File: src/rtl/bioee_scan_pkg.sv
// Shared types and defaults for the bioee scan-chain sequencer: the FSM state
// encoding and the per-state control-output pattern.
package bioee_scan_pkg;

  localparam int DEF_CHAIN_LEN = 64;
  localparam int DEF_NUM_LANES = 5;
  localparam int DEF_HALF_DIV  = 4;

  typedef enum logic [2:0] {
    ST_IDLE,
    ST_CRST,
    ST_WAIT,
    ST_LOW,
    ST_HIGH,
    ST_LATCH,
    ST_DONE
  } state_e;

  typedef struct packed {
    logic scan_clk;
    logic scan_resetn;
    logic scan_latch;
    logic in_ready;
    logic busy;
    logic done;
  } ctrl_t;

  // Control outputs held while in state s; at most one chip strobe is ever active.
  function automatic ctrl_t ctrl_for(state_e s);
    ctrl_t c;
    c = '{scan_clk: 1'b0, scan_resetn: 1'b1, scan_latch: 1'b0,
          in_ready: 1'b0, busy: 1'b1, done: 1'b0};
    case (s)
      ST_IDLE:  c.busy        = 1'b0;
      ST_CRST:  c.scan_resetn = 1'b0;
      ST_WAIT:  c.in_ready    = 1'b1;
      ST_HIGH:  c.scan_clk    = 1'b1;
      ST_LATCH: c.scan_latch  = 1'b1;
      ST_DONE:  c.done        = 1'b1;
      default:  ;
    endcase
    return c;
  endfunction

  // States whose duration is set by the shared phase timer.
  function automatic logic is_timed(state_e s);
    return (s == ST_CRST) || (s == ST_LOW) || (s == ST_HIGH) || (s == ST_LATCH);
  endfunction

endpackage

File: src/rtl/bioee_phase_timer.sv
// HALF_DIV-cycle down-counter: load restarts a phase, expire flags its last cycle.
module bioee_phase_timer #(
  parameter int HALF_DIV = 4
) (
  input  logic clkin,
  input  logic resetn,
  input  logic load,
  output logic expire
);

  localparam int              CW     = $clog2(HALF_DIV + 1);
  localparam logic [CW-1:0]   RELOAD = CW'(HALF_DIV - 1);

  logic [CW-1:0] count;

  // NOTE: sequential state uses non-blocking assignments so every register samples pre-edge values.
  always_ff @(posedge clkin or negedge resetn) begin
    if (!resetn) begin
      count <= '0;
    end else if (load) begin
      count <= RELOAD;
    end else if (count != '0) begin
      count <= count - CW'(1);
    end
  end

  assign expire = (count == '0);

endmodule

File: src/rtl/bioee_scan_sequencer.sv
// Drives a multi-lane chip scan chain: optional chain reset, CHAIN_LEN bit
// shifts with a divided scan clock, then a latch strobe and a done pulse.
module bioee_scan_sequencer
  import bioee_scan_pkg::*;
#(
  parameter int CHAIN_LEN = DEF_CHAIN_LEN,
  parameter int NUM_LANES = DEF_NUM_LANES,
  parameter int HALF_DIV  = DEF_HALF_DIV
) (
  input  logic                           clkin,
  input  logic                           resetn,
  input  logic                           start,
  input  logic                           chain_rst_req,
  input  logic                           abort,
  input  logic                           in_valid,
  input  logic [NUM_LANES-1:0]           in_data,
  output logic                           in_ready,
  output logic                           scan_clk,
  output logic                           scan_resetn,
  output logic                           scan_latch,
  output logic [NUM_LANES-1:0]           scan_data,
  output logic                           busy,
  output logic                           done,
  output logic [$clog2(CHAIN_LEN+1)-1:0] bit_count
);

  localparam int            BW   = $clog2(CHAIN_LEN + 1);
  localparam logic [BW-1:0] LAST = BW'(CHAIN_LEN);

  state_e        state;
  ctrl_t         ctrl;
  logic          expire;
  logic          load;
  logic [BW-1:0] bit_next;

  // Untimed states keep the timer primed so every timed state starts a full phase.
  assign load     = !is_timed(state) || expire;
  assign bit_next = bit_count + BW'(1);

  bioee_phase_timer #(
    .HALF_DIV (HALF_DIV)
  ) u_timer (
    .clkin  (clkin),
    .resetn (resetn),
    .load   (load),
    .expire (expire)
  );

  always_ff @(posedge clkin or negedge resetn) begin
    if (!resetn) begin
      state     <= ST_IDLE;
      ctrl      <= ctrl_for(ST_IDLE);
      scan_data <= '0;
      bit_count <= '0;
    end else if (abort && state != ST_IDLE) begin
      state     <= ST_IDLE;
      ctrl      <= ctrl_for(ST_IDLE);
      scan_data <= '0;
    end else begin
      case (state)
        ST_IDLE: begin
          if (start && !abort) begin
            bit_count <= '0;
            if (chain_rst_req) begin
              state <= ST_CRST;
              ctrl  <= ctrl_for(ST_CRST);
            end else begin
              state <= ST_WAIT;
              ctrl  <= ctrl_for(ST_WAIT);
            end
          end
        end
        ST_CRST: begin
          if (expire) begin
            state <= ST_WAIT;
            ctrl  <= ctrl_for(ST_WAIT);
          end
        end
        ST_WAIT: begin
          if (in_valid) begin
            scan_data <= in_data;
            state     <= ST_LOW;
            ctrl      <= ctrl_for(ST_LOW);
          end
        end
        ST_LOW: begin
          if (expire) begin
            state <= ST_HIGH;
            ctrl  <= ctrl_for(ST_HIGH);
          end
        end
        ST_HIGH: begin
          if (expire) begin
            bit_count <= bit_next;
            if (bit_next == LAST) begin
              state <= ST_LATCH;
              ctrl  <= ctrl_for(ST_LATCH);
            end else begin
              state <= ST_WAIT;
              ctrl  <= ctrl_for(ST_WAIT);
            end
          end
        end
        ST_LATCH: begin
          if (expire) begin
            state <= ST_DONE;
            ctrl  <= ctrl_for(ST_DONE);
          end
        end
        ST_DONE: begin
          state     <= ST_IDLE;
          ctrl      <= ctrl_for(ST_IDLE);
          scan_data <= '0;
        end
        default: begin
          state     <= ST_IDLE;
          ctrl      <= ctrl_for(ST_IDLE);
          scan_data <= '0;
        end
      endcase
    end
  end

  assign scan_clk    = ctrl.scan_clk;
  assign scan_resetn = ctrl.scan_resetn;
  assign scan_latch  = ctrl.scan_latch;
  assign in_ready    = ctrl.in_ready;
  assign busy        = ctrl.busy;
  assign done        = ctrl.done;

endmodule

File: config.mk
export PLATFORM = ihp-sg13g2
export DESIGN_NAME = bioee_scan_sequencer
export DESIGN_NICKNAME = d
export VERILOG_FILES = /design/src/rtl/bioee_scan_pkg.sv /design/src/rtl/bioee_phase_timer.sv /design/src/rtl/bioee_scan_sequencer.sv
export SDC_FILE = /design/constraint.sdc
export NUM_CORES = 1
export LEC_CHECK = 0
export ABC_CLOCK_PERIOD_IN_PS = 1000
export BUFFER_PORTS_ARGS = -buffer_cell sg13g2_buf_2
export CORE_MARGIN = 20
export CORE_UTILIZATION = 45
export CTS_CLUSTER_DIAMETER = 60
export CTS_CLUSTER_SIZE = 6
export DETAILED_ROUTE_END_ITERATION = 7
export GPL_ROUTABILITY_DRIVEN = 0
export GPL_TIMING_DRIVEN = 0
export PLACE_DENSITY = 0.67
export SYNTH_ARGS = -nofsm -noshare
export SYNTH_HDL_FRONTEND = slang
export SYNTH_SLANG_ARGS = --single-unit
File: constraint.sdc
create_clock -name clkin -period 1 [get_ports clkin]
set_input_delay 0.05 -clock clkin [delete_from_list [all_inputs] [get_ports clkin]]
set_output_delay 0.05 -clock clkin [all_outputs]
set_load 0.01 [all_outputs]
Yosys cells after proc, flatten, opt, wreduce, memory -nomap -nowiden
Index checks and enable logic that the tools add are counted.
Operators by class
  $add $sub $neg: 2
  eq/ne operators: 15
  muxes and demuxes: 28
  bitwise gates (word level): 1
  reduce and logical (&&, ||, !) cells: 18
Operator list (number)
  $mux 6: 7
  $pmux 6 s6: 1
  $mux 3: 10
  $pmux 3 s6: 1
  $mux 5: 3
  $mux 7: 2
  $pmux 7 s2: 1
  $ne 3x2->1 const B: 4
  $pmux 5 s2: 1
  $add 7x1->7 const B: 1
  $eq 7x7->1 const B: 1
  $eq 3x2->1 const B: 2
  $eq 3x3->1 const B: 2
  $logic_not 3->1: 2
  $ne 3x3->1 const B: 2
  $reduce_and 6->1: 1
  $reduce_bool 3->1: 2
  $reduce_or 5->1: 1
  $logic_or 1x1->1: 4
  $mux 4: 1
  $ne 2x2->1 const B: 2
  $reduce_and 4->1: 1
  $reduce_bool 2->1: 2
  $eq 3x1->1 const B: 1
  7 further kinds: 9
Word-level totals
  flip-flop bits (word level): 24
  input port bits: 11
  word-level logic and storage cells: 74

Logic depth before layout (Yosys ltp)
Gate-level depths: netlist of the first run.
  depth after elaboration: 7
  mapped depth: 5

By module
Synthesis of the first run repeated with hierarchy kept, for this count alone.
Unflattened totals
  cell total of the unflattened synthesis: 153
  area total of the unflattened synthesis: 2345.9 um2
Modules (own cells, without submodules)
  bioee_scan_sequencer: instances 1, cells each 141, area each 2120.9 um2
  bioee_phase_timer: instances 1, cells each 12, area each 225.0 um2

Worst setup path before layout of the first run
Ideal clock, no wire load.
  kind: register -> register
  start: register u_timer.count[0]
  end: register bit_count[3]
  setup time: 128 ps
  data arrival time: 855 ps
  required time: 872 ps
  slack: 18 ps
  stages on the path, launching flop included: 5
  period minus slack after synthesis: 982 ps
  cell sequence: dfrbpq_1 or3_1 nor4_2 nand4_1 a22oi_1
Between the ends
  longest elaborated chain between the ends: 3
Ends and longest elaborated chain
  start, declared: line bioee_phase_timer.sv:14  | logic [CW-1:0] count;
  start signal, assigned: line bioee_phase_timer.sv:23  | count <= count - CW'(1);
  $logic_not 3->1: line bioee_phase_timer.sv:27  | assign expire = (count == '0);
  $ne 2x2->1 (no line)
  $reduce_and 4->1 (no line)
  end signal, assigned: line bioee_scan_sequencer.sv:94  | bit_count <= bit_next;
  end, declared: line bioee_scan_sequencer.sv:24  | output logic [$clog2(CHAIN_LEN+1)-1:0] bit_count
No other way between the ends.
A chain may end at the register's enable or synchronous reset.

Worst setup path in the final report of the first run
Ends and elaborated chain as after synthesis.

==> results of run 1 <==
## where the power goes
group | switching [µW] | total [µW] | internal (µW)
registers | 120 | 1770 | 1650
clock network | 215 | 400 | 185
logic | 561 | 1160 | 599
## synth_stat cells, types with 3 or more instances
cell,number
dfrbpq_1,24
inv_1,13
nor2_1,13
mux2_1,11
a21oi_1,10
a22oi_1,8
and2_1,8
nand2_1,8
o21ai_1,8
nand2b_1,6
nand3_1,6
nor3_1,6
a221oi_1,4
a21o_1,3
buf_2,3
nor2b_1,3
## path summary, 6_finish.rpt
check                                           startpoint                        to
worst max-delay path            u_timer.count[0]$_DFF_PN0_  bit_count[3]$_DFFE_PN0P_
worst min register to register            busy$_DFFE_PN0P_          busy$_DFFE_PN0P_
worst min-delay path                            in_data[4]  scan_data[4]$_DFFE_PN0P_
worst max register to register  u_timer.count[0]$_DFF_PN0_  bit_count[3]$_DFFE_PN0P_
max in group asynchronous                           resetn  bit_count[4]$_DFFE_PN0P_
min in group asynchronous                           resetn      state[1]$_DFFE_PN0P_
## routing by layer
metal	wire length, µm	vias to the layer above	GRT usage [%]
Metal3	2400	34	8.72
Metal5	0	-	0
Metal4	188	0	0
Metal2	2910	646	14.7
Metal1	-	698	-
## metrics by stage
step	std cells	hold slack (ps)	total power (µW)
final	217	112	3330
after global placement	180	294	2650
after CTS	202	109	3150
after global routing	217	102	3500
after floorplan	152	147	2360
after detailed placement	190	293	2690
## timing repair
item / CTS / global route
hold endpoints to repair: 0 / 0
pin swaps: 6 / 17
resized for setup: 17 / 25
setup buffers: 7 / 16
endpoints found under the setup margin: 20 / 21
## worst max-delay path, stage by stage (launching register included)
cell      delay [ps]
dfrbpq_2         200
or3_1            190
nor4_2           170
buf_8            130
nand4_1          110
a22oi_1           90
## layout make-up
class | instances | area (µm²)
inverter | 14 | 81.6
sequential | 24 | 1190
multi-input combinational | 109 | 1220
fill | 241 | 1710
clock buffer | 5 | 72.6
timing repair buffer | 60 | 628
buffer | 5 | 87.1
## cell families after synthesis
logic type      share of synthesized area (%)
xor+xnor                                0.591
mux                                      8.13
flops                                    47.9
compound gates                           14.7
buf+inv                                  4.88
simple gates                             23.9
## registers in the layout, indices dropped and copies added, names as in the netlist
name / count
scan_data: 5
busy: 1
scan_resetn: 1
done: 1
scan_latch: 1
bit_count: 7
state: 3
u_timer.count: 3
scan_clk: 1
in_ready: 1
==> out/qor.yml, run 1 <==
logic_synthesis:
  yosysTopAreaCell: "dfrbpq_1"
  synth_warnings: 1
  synth_nets: 163
  synth_seq_cells: 24
  syn_area_per_cell_um2: 16.2
  synth.cell_area_mm2: 0.00246
  synthCells: 152
  synth_area_leaders: "dfrbpq_1 48%, mux2_1 8.1%, nor2_1 3.8%"
  netlist.area_leader.share_pct: 47.9
  synth.distinct_cells: 28
  seq_area_frac_synth_pct: 47.9
  synth_ff_type: "dfrbpq_1"
clock_network:
  cts_buffer_depth: 2
  cts-buffers-inserted: 5
  worstSkewPairLatency_ps: 200
  clkSinkCount: 24
  cts_tree: "built"
  postCtsHoldBufs: 0
  cts_max_level: 2
  clock-root-buffer: "buf_4"
  path_clk_slew_ps: 50
floorplanning:
  fp.dieArea_mm2: 0.0130
  die_x_um: 114
  start_util_pct: 49.2
  tap_cells: 0
  std_cell_rows: 18
  die_height_um: 114
  io_pins: 29
  core_mm2: 0.00500
hold_path:
  whs_path_depth: 3
  hp-class: "primary input to register"
critical_path:
  crit_path_max_fanout: 6
  rrSetupSlack_ps: -30
  r2r_cells: 5
  path_class: "register to register"
  worstSetupStartpointType: "register"
  cp_data_arrival_time_ps: 1100
  cp.required_ps: 1070
  crit_path_end_kind: "register"
final_layout:
  layout_commonest_cell: "buf_2"
  final_cell_mix: "32 x buf_2, 23 x buf_1, 16 x dfrbpq_1"
  final_core_utilization_pct: 65.7
  drive_gt1_share_pct: 32.7
  syn_to_final_growth_pct: 33.7
  diodes: 0
  design_area_mm2: 0.00328
  num-nets-final: 230
route:
  drt-vias-per-instance: 6.35
  drt_iter0_drc: 123
  wirelength_um: 5490
  drc_errors: 0
  vias: 1378
  firstDrtPassIters: 4
  antenna_left: 0
  detail_route.wl_per_cell_um: 25.3
status:
  status: "finished with violations"
  violations: "negative setup slack"
global_route:
  antenna_found_initial: 0
  grt_usage_pct: 5.68
  grt_overflow_total: 0
  grt_max_degree: 9
  grt_pass1_vias: 1318
  grt_pass1_wl_um: 8020
timing:
  relSlewSlack_pct: 90.5
  post-route-min-period_ps: 1030
  fmax_ghz: 0.975
  setup_viol: 3
  worst_slew_pin_slew_ps: 237
  hold_viol: 0
  period_share_pct: 103
  drv_fanout: 0
  worst_clock_skew_ps: 6.03
  grt_setup_unrepaired: "true"
  slew_viol_final: 0
  finalSetupTns_ps: -55.5
  setup_slack_ps: -26.1
placement:
  port_buffers: 28
  pre_cts_slack_ps: -243
  hpwl_um: 3810
  placed_area_mm2: 0.00278
pwr:
  vdd_drop_max_uv: 7660
  leakagePower_uw: 0.132
  power.density_mw_per_mm2: 1010
job:
  max-cap-violations: 0
Power figures use the tool's default switching activity.
==> inputs of run 2 (changes only) <==
--- a/config.mk
+++ b/config.mk
@@ -5,16 +5,17 @@
 export SDC_FILE = /design/constraint.sdc
 export NUM_CORES = 1
 export LEC_CHECK = 0
-export ABC_CLOCK_PERIOD_IN_PS = 1000
+export ABC_CLOCK_PERIOD_IN_PS = 1300
 export BUFFER_PORTS_ARGS = -buffer_cell sg13g2_buf_2
-export CORE_MARGIN = 20
+export CORE_MARGIN = 24
 export CORE_UTILIZATION = 45
 export CTS_CLUSTER_DIAMETER = 60
 export CTS_CLUSTER_SIZE = 6
 export DETAILED_ROUTE_END_ITERATION = 7
 export GPL_ROUTABILITY_DRIVEN = 0
 export GPL_TIMING_DRIVEN = 0
-export PLACE_DENSITY = 0.67
+export PLACE_DENSITY = 0.64
+export SKIP_CTS_REPAIR_TIMING = 1
 export SYNTH_ARGS = -nofsm -noshare
 export SYNTH_HDL_FRONTEND = slang
 export SYNTH_SLANG_ARGS = --single-unit
==> constraint.sdc (replaced) <==
create_clock -name clkin -period 1.3 [get_ports clkin]
set_input_delay 0.065 -clock clkin [delete_from_list [all_inputs] [get_ports clkin]]
set_output_delay 0.065 -clock clkin [all_outputs]
set_load 0.01 [all_outputs]
==> out/qor.yml, run 2 (same netlist as run 1, synthesis figures left out) <==
status:
  status: "finished clean"
critical_path:
  worstSetupStartpointType: "register"
  cp_data_arrival_time_ps: 1270  # +170 ps
  crit_path_end_kind: "register"
  max_stage_delay_ps: 280  # +80 ps
  slowest_stage: "nand4_1"
  cp_num_buf_inv: 1  # unchanged
  path_class: "register to register"
  critPathTopFamily: "simple AND/OR/NAND/NOR gates"
  path_cells: "buf_1 > nand4_1 > or2_1 > a221oi_1 > mux2_1"
  crit_path_max_fanout: 8  # +2
  cp.required_ps: 1370  # +300 ps
timing:
  slew_viol_final: 0  # unchanged
  grt_setup_unrepaired: "false"
  worst_clock_skew_ps: 5.78  # -0.256 ps
  period_share_pct: 91.7  # -11 points
  drv_fanout: 0  # unchanged
  post-route-min-period_ps: 1190  # +166 ps
  hold_viol: 0  # unchanged
  whs_ps: 126  # +13.8 ps
  setup_viol: 0  # -3
  worst_slew_pin_slew_ps: 303  # +65.7 ps
  fmax_ghz: 0.839  # -14%
  finalSetupTns_ps: 0  # +55.5 ps
  relSlewSlack_pct: 87.9  # -2.6 points
final_layout:
  largest_reg_flops: 7  # unchanged
  num-nets-final: 211  # -8.3%
  final_cell_mix: "32 x buf_2, 24 x dfrbpq_1, 13 x inv_1, 13 x buf_1, 13 x nor2_1"
  syn_to_final_growth_pct: 18.1
  diodes: 0  # unchanged
  drive_gt1_share_pct: 21.7  # -11 points
  reg_top3: "bit_count (7), scan_data (5)"
  top_register: "bit_count"
  final_core_utilization_pct: 58.1  # -7.7 points
  layout_commonest_cell: "buf_2"
placement:
  hpwl_um: 3980  # +4.6%
  port_buffers: 28  # unchanged
clock_network:
  clkSinkCount: 24  # unchanged
  worstSkewPairLatency_ps: 190  # about the same
  cts-buffers-inserted: 5  # unchanged
  cts_buffer_depth: 2  # unchanged
  cts_tree: "built"
  path_clk_slew_ps: 40  # about the same
  cts_max_level: 2  # unchanged
  clock-root-buffer: "buf_4"
route:
  antenna_left: 0  # unchanged
  drt-vias-per-instance: 6.31  # -0.58%
  drc_errors: 0  # unchanged
  drt_iter0_drc: 124  # +0.81%
  vias: 1250  # -9.3%
  wirelength_um: 5040  # -8.2%
  firstDrtPassIters: 4  # unchanged
  detail_route.wl_per_cell_um: 25.4  # +0.57%
floorplanning:
  tap_cells: 0  # unchanged
  die_x_um: 122  # +7.0%
  std_cell_rows: 18  # unchanged
  core_mm2: 0.00500  # unchanged
  io_pins: 29  # unchanged
  start_util_pct: 49.2  # unchanged
  fp.dieArea_mm2: 0.0149  # +15%
  die_height_um: 122  # +7.0%
pwr:
  leakagePower_uw: 0.145  # +9.9%
  vdd_drop_max_uv: 6050  # -21%
  power.density_mw_per_mm2: 818  # -19%
global_route:
  grt_usage_pct: 5.04  # -0.64 points
  grt_max_degree: 9  # unchanged
  grt_overflow_total: 0  # unchanged
  grt_pass1_wl_um: 8220  # +2.5%
  antenna_found_initial: 0  # unchanged
  grt_pass1_vias: 1317  # -0.076%
hold_path:
  hp-class: "primary input to register"
job:
  max-cap-violations: 0  # unchanged
-- run 2: area by class of cell --
cell class | instances | area [µm²]
plain buffers | 5 | 41.7
clock buffers | 5 | 72.6
fillers | 273 | 2100
inverters | 14 | 78.0
multi-input cells | 109 | 1170
flip-flops and latches | 24 | 1180
repair buffers | 41 | 367
-- run 2: where the power goes --
| part | internal (µW) | switching, µW | total (µW) |
|---|---|---|---|
| clock | 142 | 156 | 297 |
| combinational | 344 | 374 | 718 |
| sequential | 1260 | 96.3 | 1360 |
| total | 1750 | 626 | 2370 |
-- run 2: path summary, 6_finish.rpt --
path | slack (ps) | cells after the start | end | from
max | 110 | 5 | state[0]$_DFFE_PN0P_ | bit_count[0]$_DFFE_PN0P_
min | 130 | 3 | scan_data[0]$_DFFE_PN0P_ | in_data[0]
max reg2reg | 110 | 5 | state[0]$_DFFE_PN0P_ | bit_count[0]$_DFFE_PN0P_
min reg2reg | 310 | 2 | busy$_DFFE_PN0P_ | busy$_DFFE_PN0P_
max in group asynchronous | 600 | 4 | bit_count[2]$_DFFE_PN0P_ | resetn
min in group asynchronous | 180 | 2 | bit_count[6]$_DFFE_PN0P_ | resetn
-- run 2: layer usage --
metal,wire (µm),vias to the layer above,part of all wire [%],global-route usage (%)
Metal1,-,650,-,-
Metal2,2560,565,51,12.9
Metal3,2310,35,46,7.89
Metal4,172,0,3.4,0
Metal5,0,-,0,0
-- run 2: metrics by stage --
stage	instances	instance area (µm²)	setup slack [ps]	power, µW
5_1_grt	198	2900	28.6	2520
3_3_place_gp	180	2710	165	2040
4_1_cts	195	2860	3.13	2380
6_report	198	2900	108	2370
3_5_place_dp	190	2780	21.9	2080
2_1_floorplan	152	2460	318	1810
-- run 2: worst min-delay path: stages --
cell	delay (ps)
buf_2	60
and2_1	60
mux2_1	100
==> inputs of run 3 (changes only) <==
--- a/config.mk
+++ b/config.mk
@@ -15,6 +15,7 @@
 export GPL_ROUTABILITY_DRIVEN = 0
 export GPL_TIMING_DRIVEN = 0
 export PLACE_DENSITY = 0.64
+export RECOVER_POWER = 100
 export SKIP_CTS_REPAIR_TIMING = 1
 export SYNTH_ARGS = -nofsm -noshare
 export SYNTH_HDL_FRONTEND = slang
==> out/qor.yml, run 3 (same netlist as run 1, synthesis figures left out) <==
status:
  status: "finished clean"
global_route:
  grt_pass1_wl_um: 8220  # unchanged
  grt_overflow_total: 0  # unchanged
  antenna_found_initial: 0  # unchanged
  grt_pass1_vias: 1317  # unchanged
  grt_max_degree: 9  # unchanged
  grt_usage_pct: 5.04  # unchanged
hold_path:
  hp-class: "primary input to register"
  min-delay-start: "in_data[3]"
route:
  drt-vias-per-instance: 6.46  # +2.3%
  drc_errors: 0  # unchanged
  antenna_left: 0  # unchanged
  firstDrtPassIters: 4  # unchanged
  vias: 1279  # +2.3%
  wirelength_um: 5030  # -0.26%
  detail_route.wl_per_cell_um: 25.4  # -0.26%
  drt_iter0_drc: 99  # -20%
clock_network:
  cts-buffers-inserted: 5  # unchanged
  clock-root-buffer: "buf_4"
  clkSinkCount: 24  # unchanged
  worstSkewPairLatency_ps: 190  # about the same
  cts_buffer_depth: 2  # unchanged
  path_clk_slew_ps: 40  # about the same
  cts_tree: "built"
  cts_max_level: 2  # unchanged
final_layout:
  top_register: "bit_count"
  syn_to_final_growth_pct: 15.9
  design_area_mm2: 0.00285  # -1.9%
  diodes: 0  # unchanged
  layout_commonest_cell: "buf_1"
  fillers: 283  # +3.7%
  final_cell_mix: "33 x buf_1, 24 x dfrbpq_1, 14 x inv_1"
  largest_reg_flops: 7  # unchanged
  num-nets-final: 211  # unchanged
  drive_gt1_share_pct: 10.1  # -12 points
  reg_top3: "bit_count (7), scan_data (5)"
pwr:
  vdd_drop_max_uv: 6080  # +0.56%
  power.density_mw_per_mm2: 819  # about the same
  leakagePower_uw: 0.145  # +0.57%
floorplanning:
  die_x_um: 122  # unchanged
  std_cell_rows: 18  # unchanged
  die_height_um: 122  # unchanged
  fp.dieArea_mm2: 0.0149  # unchanged
  io_pins: 29  # unchanged
  start_util_pct: 49.2  # unchanged
  tap_cells: 0  # unchanged
  core_mm2: 0.00500  # unchanged
critical_path:
  crit_path_end_kind: "register"
  crit_start: "state[0]$_DFFE_PN0P_"
  cp.required_ps: 1370  # about the same
  slowest_stage: "dfrbpq_1"
  path_cells: "buf_1 > buf_1 > nor4_1 > buf_2 > nand4_1 > a22oi_1"
  worstSetupStartpointType: "register"
  cp_num_buf_inv: 3  # +2
  cp_data_arrival_time_ps: 1270  # about the same
  worstReg2RegStart: "state[0]$_DFFE_PN0P_"
  critPathTopFamily: "buffers and inverters"
  cp_common_cell: "buf_1"
  crit_path_max_fanout: 8  # unchanged
  path_class: "register to register"
  max_stage_delay_ps: 230  # -50 ps
timing:
  worst_slew_pin_slew_ps: 298  # -4.73 ps
  grt_setup_unrepaired: "false"
  period_share_pct: 92.6  # +0.89 points
  finalSetupTns_ps: 0  # unchanged
  fmax_ghz: 0.831  # -0.96%
  slew_viol_final: 0  # unchanged
  relSlewSlack_pct: 88.1  # +0.19 points
  hold_viol: 0  # unchanged
  post-route-min-period_ps: 1200  # +11.6 ps
  drv_fanout: 0  # unchanged
  worst_clock_skew_ps: 6.46  # +0.681 ps
  setup_viol: 0  # unchanged
job:
  max-cap-violations: 0  # unchanged
placement:
  port_buffers: 28  # unchanged
  placed_area_mm2: 0.00278  # unchanged
  hpwl_um: 3980  # unchanged
run 3: final timing paths:
kind	end	slack, ps	depth (start not counted)
min in group asynchronous	bit_count[6]$_DFFE_PN0P_	180	2
worst max register to register	bit_count[3]$_DFFE_PN0P_	100	6
worst min-delay path	scan_data[3]$_DFFE_PN0P_	130	3
max in group asynchronous	bit_count[3]$_DFFE_PN0P_	590	4
worst max-delay path	bit_count[3]$_DFFE_PN0P_	100	6
worst min register to register	busy$_DFFE_PN0P_	310	2
run 3: report_power, final:
| group | internal, µW | switching, µW |
|---|---|---|
| Combinational | 309 | 367 |
| Clock | 142 | 157 |
| Sequential | 1260 | 94.9 |
run 3: worst reg2reg max path: stages, from the launching register on:
cell and delay [ps]:
dfrbpq_1 230, buf_1 120, buf_1 160, nor4_1 170, buf_2 150, nand4_1 140, a22oi_1 100
run 3: per-layer routing:
metal	track usage [%]	vias up	wire length (µm)
Metal1	-	649	-
Metal2	12.9	589	2550
Metal3	7.89	41	2260
Metal4	0	0	214
Metal5	0	-	0
run 3: stage by stage:
stage	hold WS [ps]	std cells	total power [µW]	utilization [%]	setup slack, ps
2_1_floorplan	162	152	1810	-	318
3_3_place_gp	296	180	2040	54.2	165
3_5_place_dp	297	190	2080	55.7	21.9
4_1_cts	124	195	2380	57.2	3.13
5_1_grt	124	198	2470	57.0	24.7
6_report	126	198	2330	57.0	96.3
run 3: layout make-up:
| cell class | count | area [µm²] | share of cell area [%] |
|---|---|---|---|
| clock buffers | 5 | 72.6 | 2.55 |
| flip-flops and latches | 24 | 1180 | 41.3 |
| plain buffers | 5 | 38.1 | 1.34 |
| inverters | 14 | 76.2 | 2.68 |
| repair buffers | 41 | 334 | 11.7 |
| multi-input cells | 109 | 1150 | 40.4 |
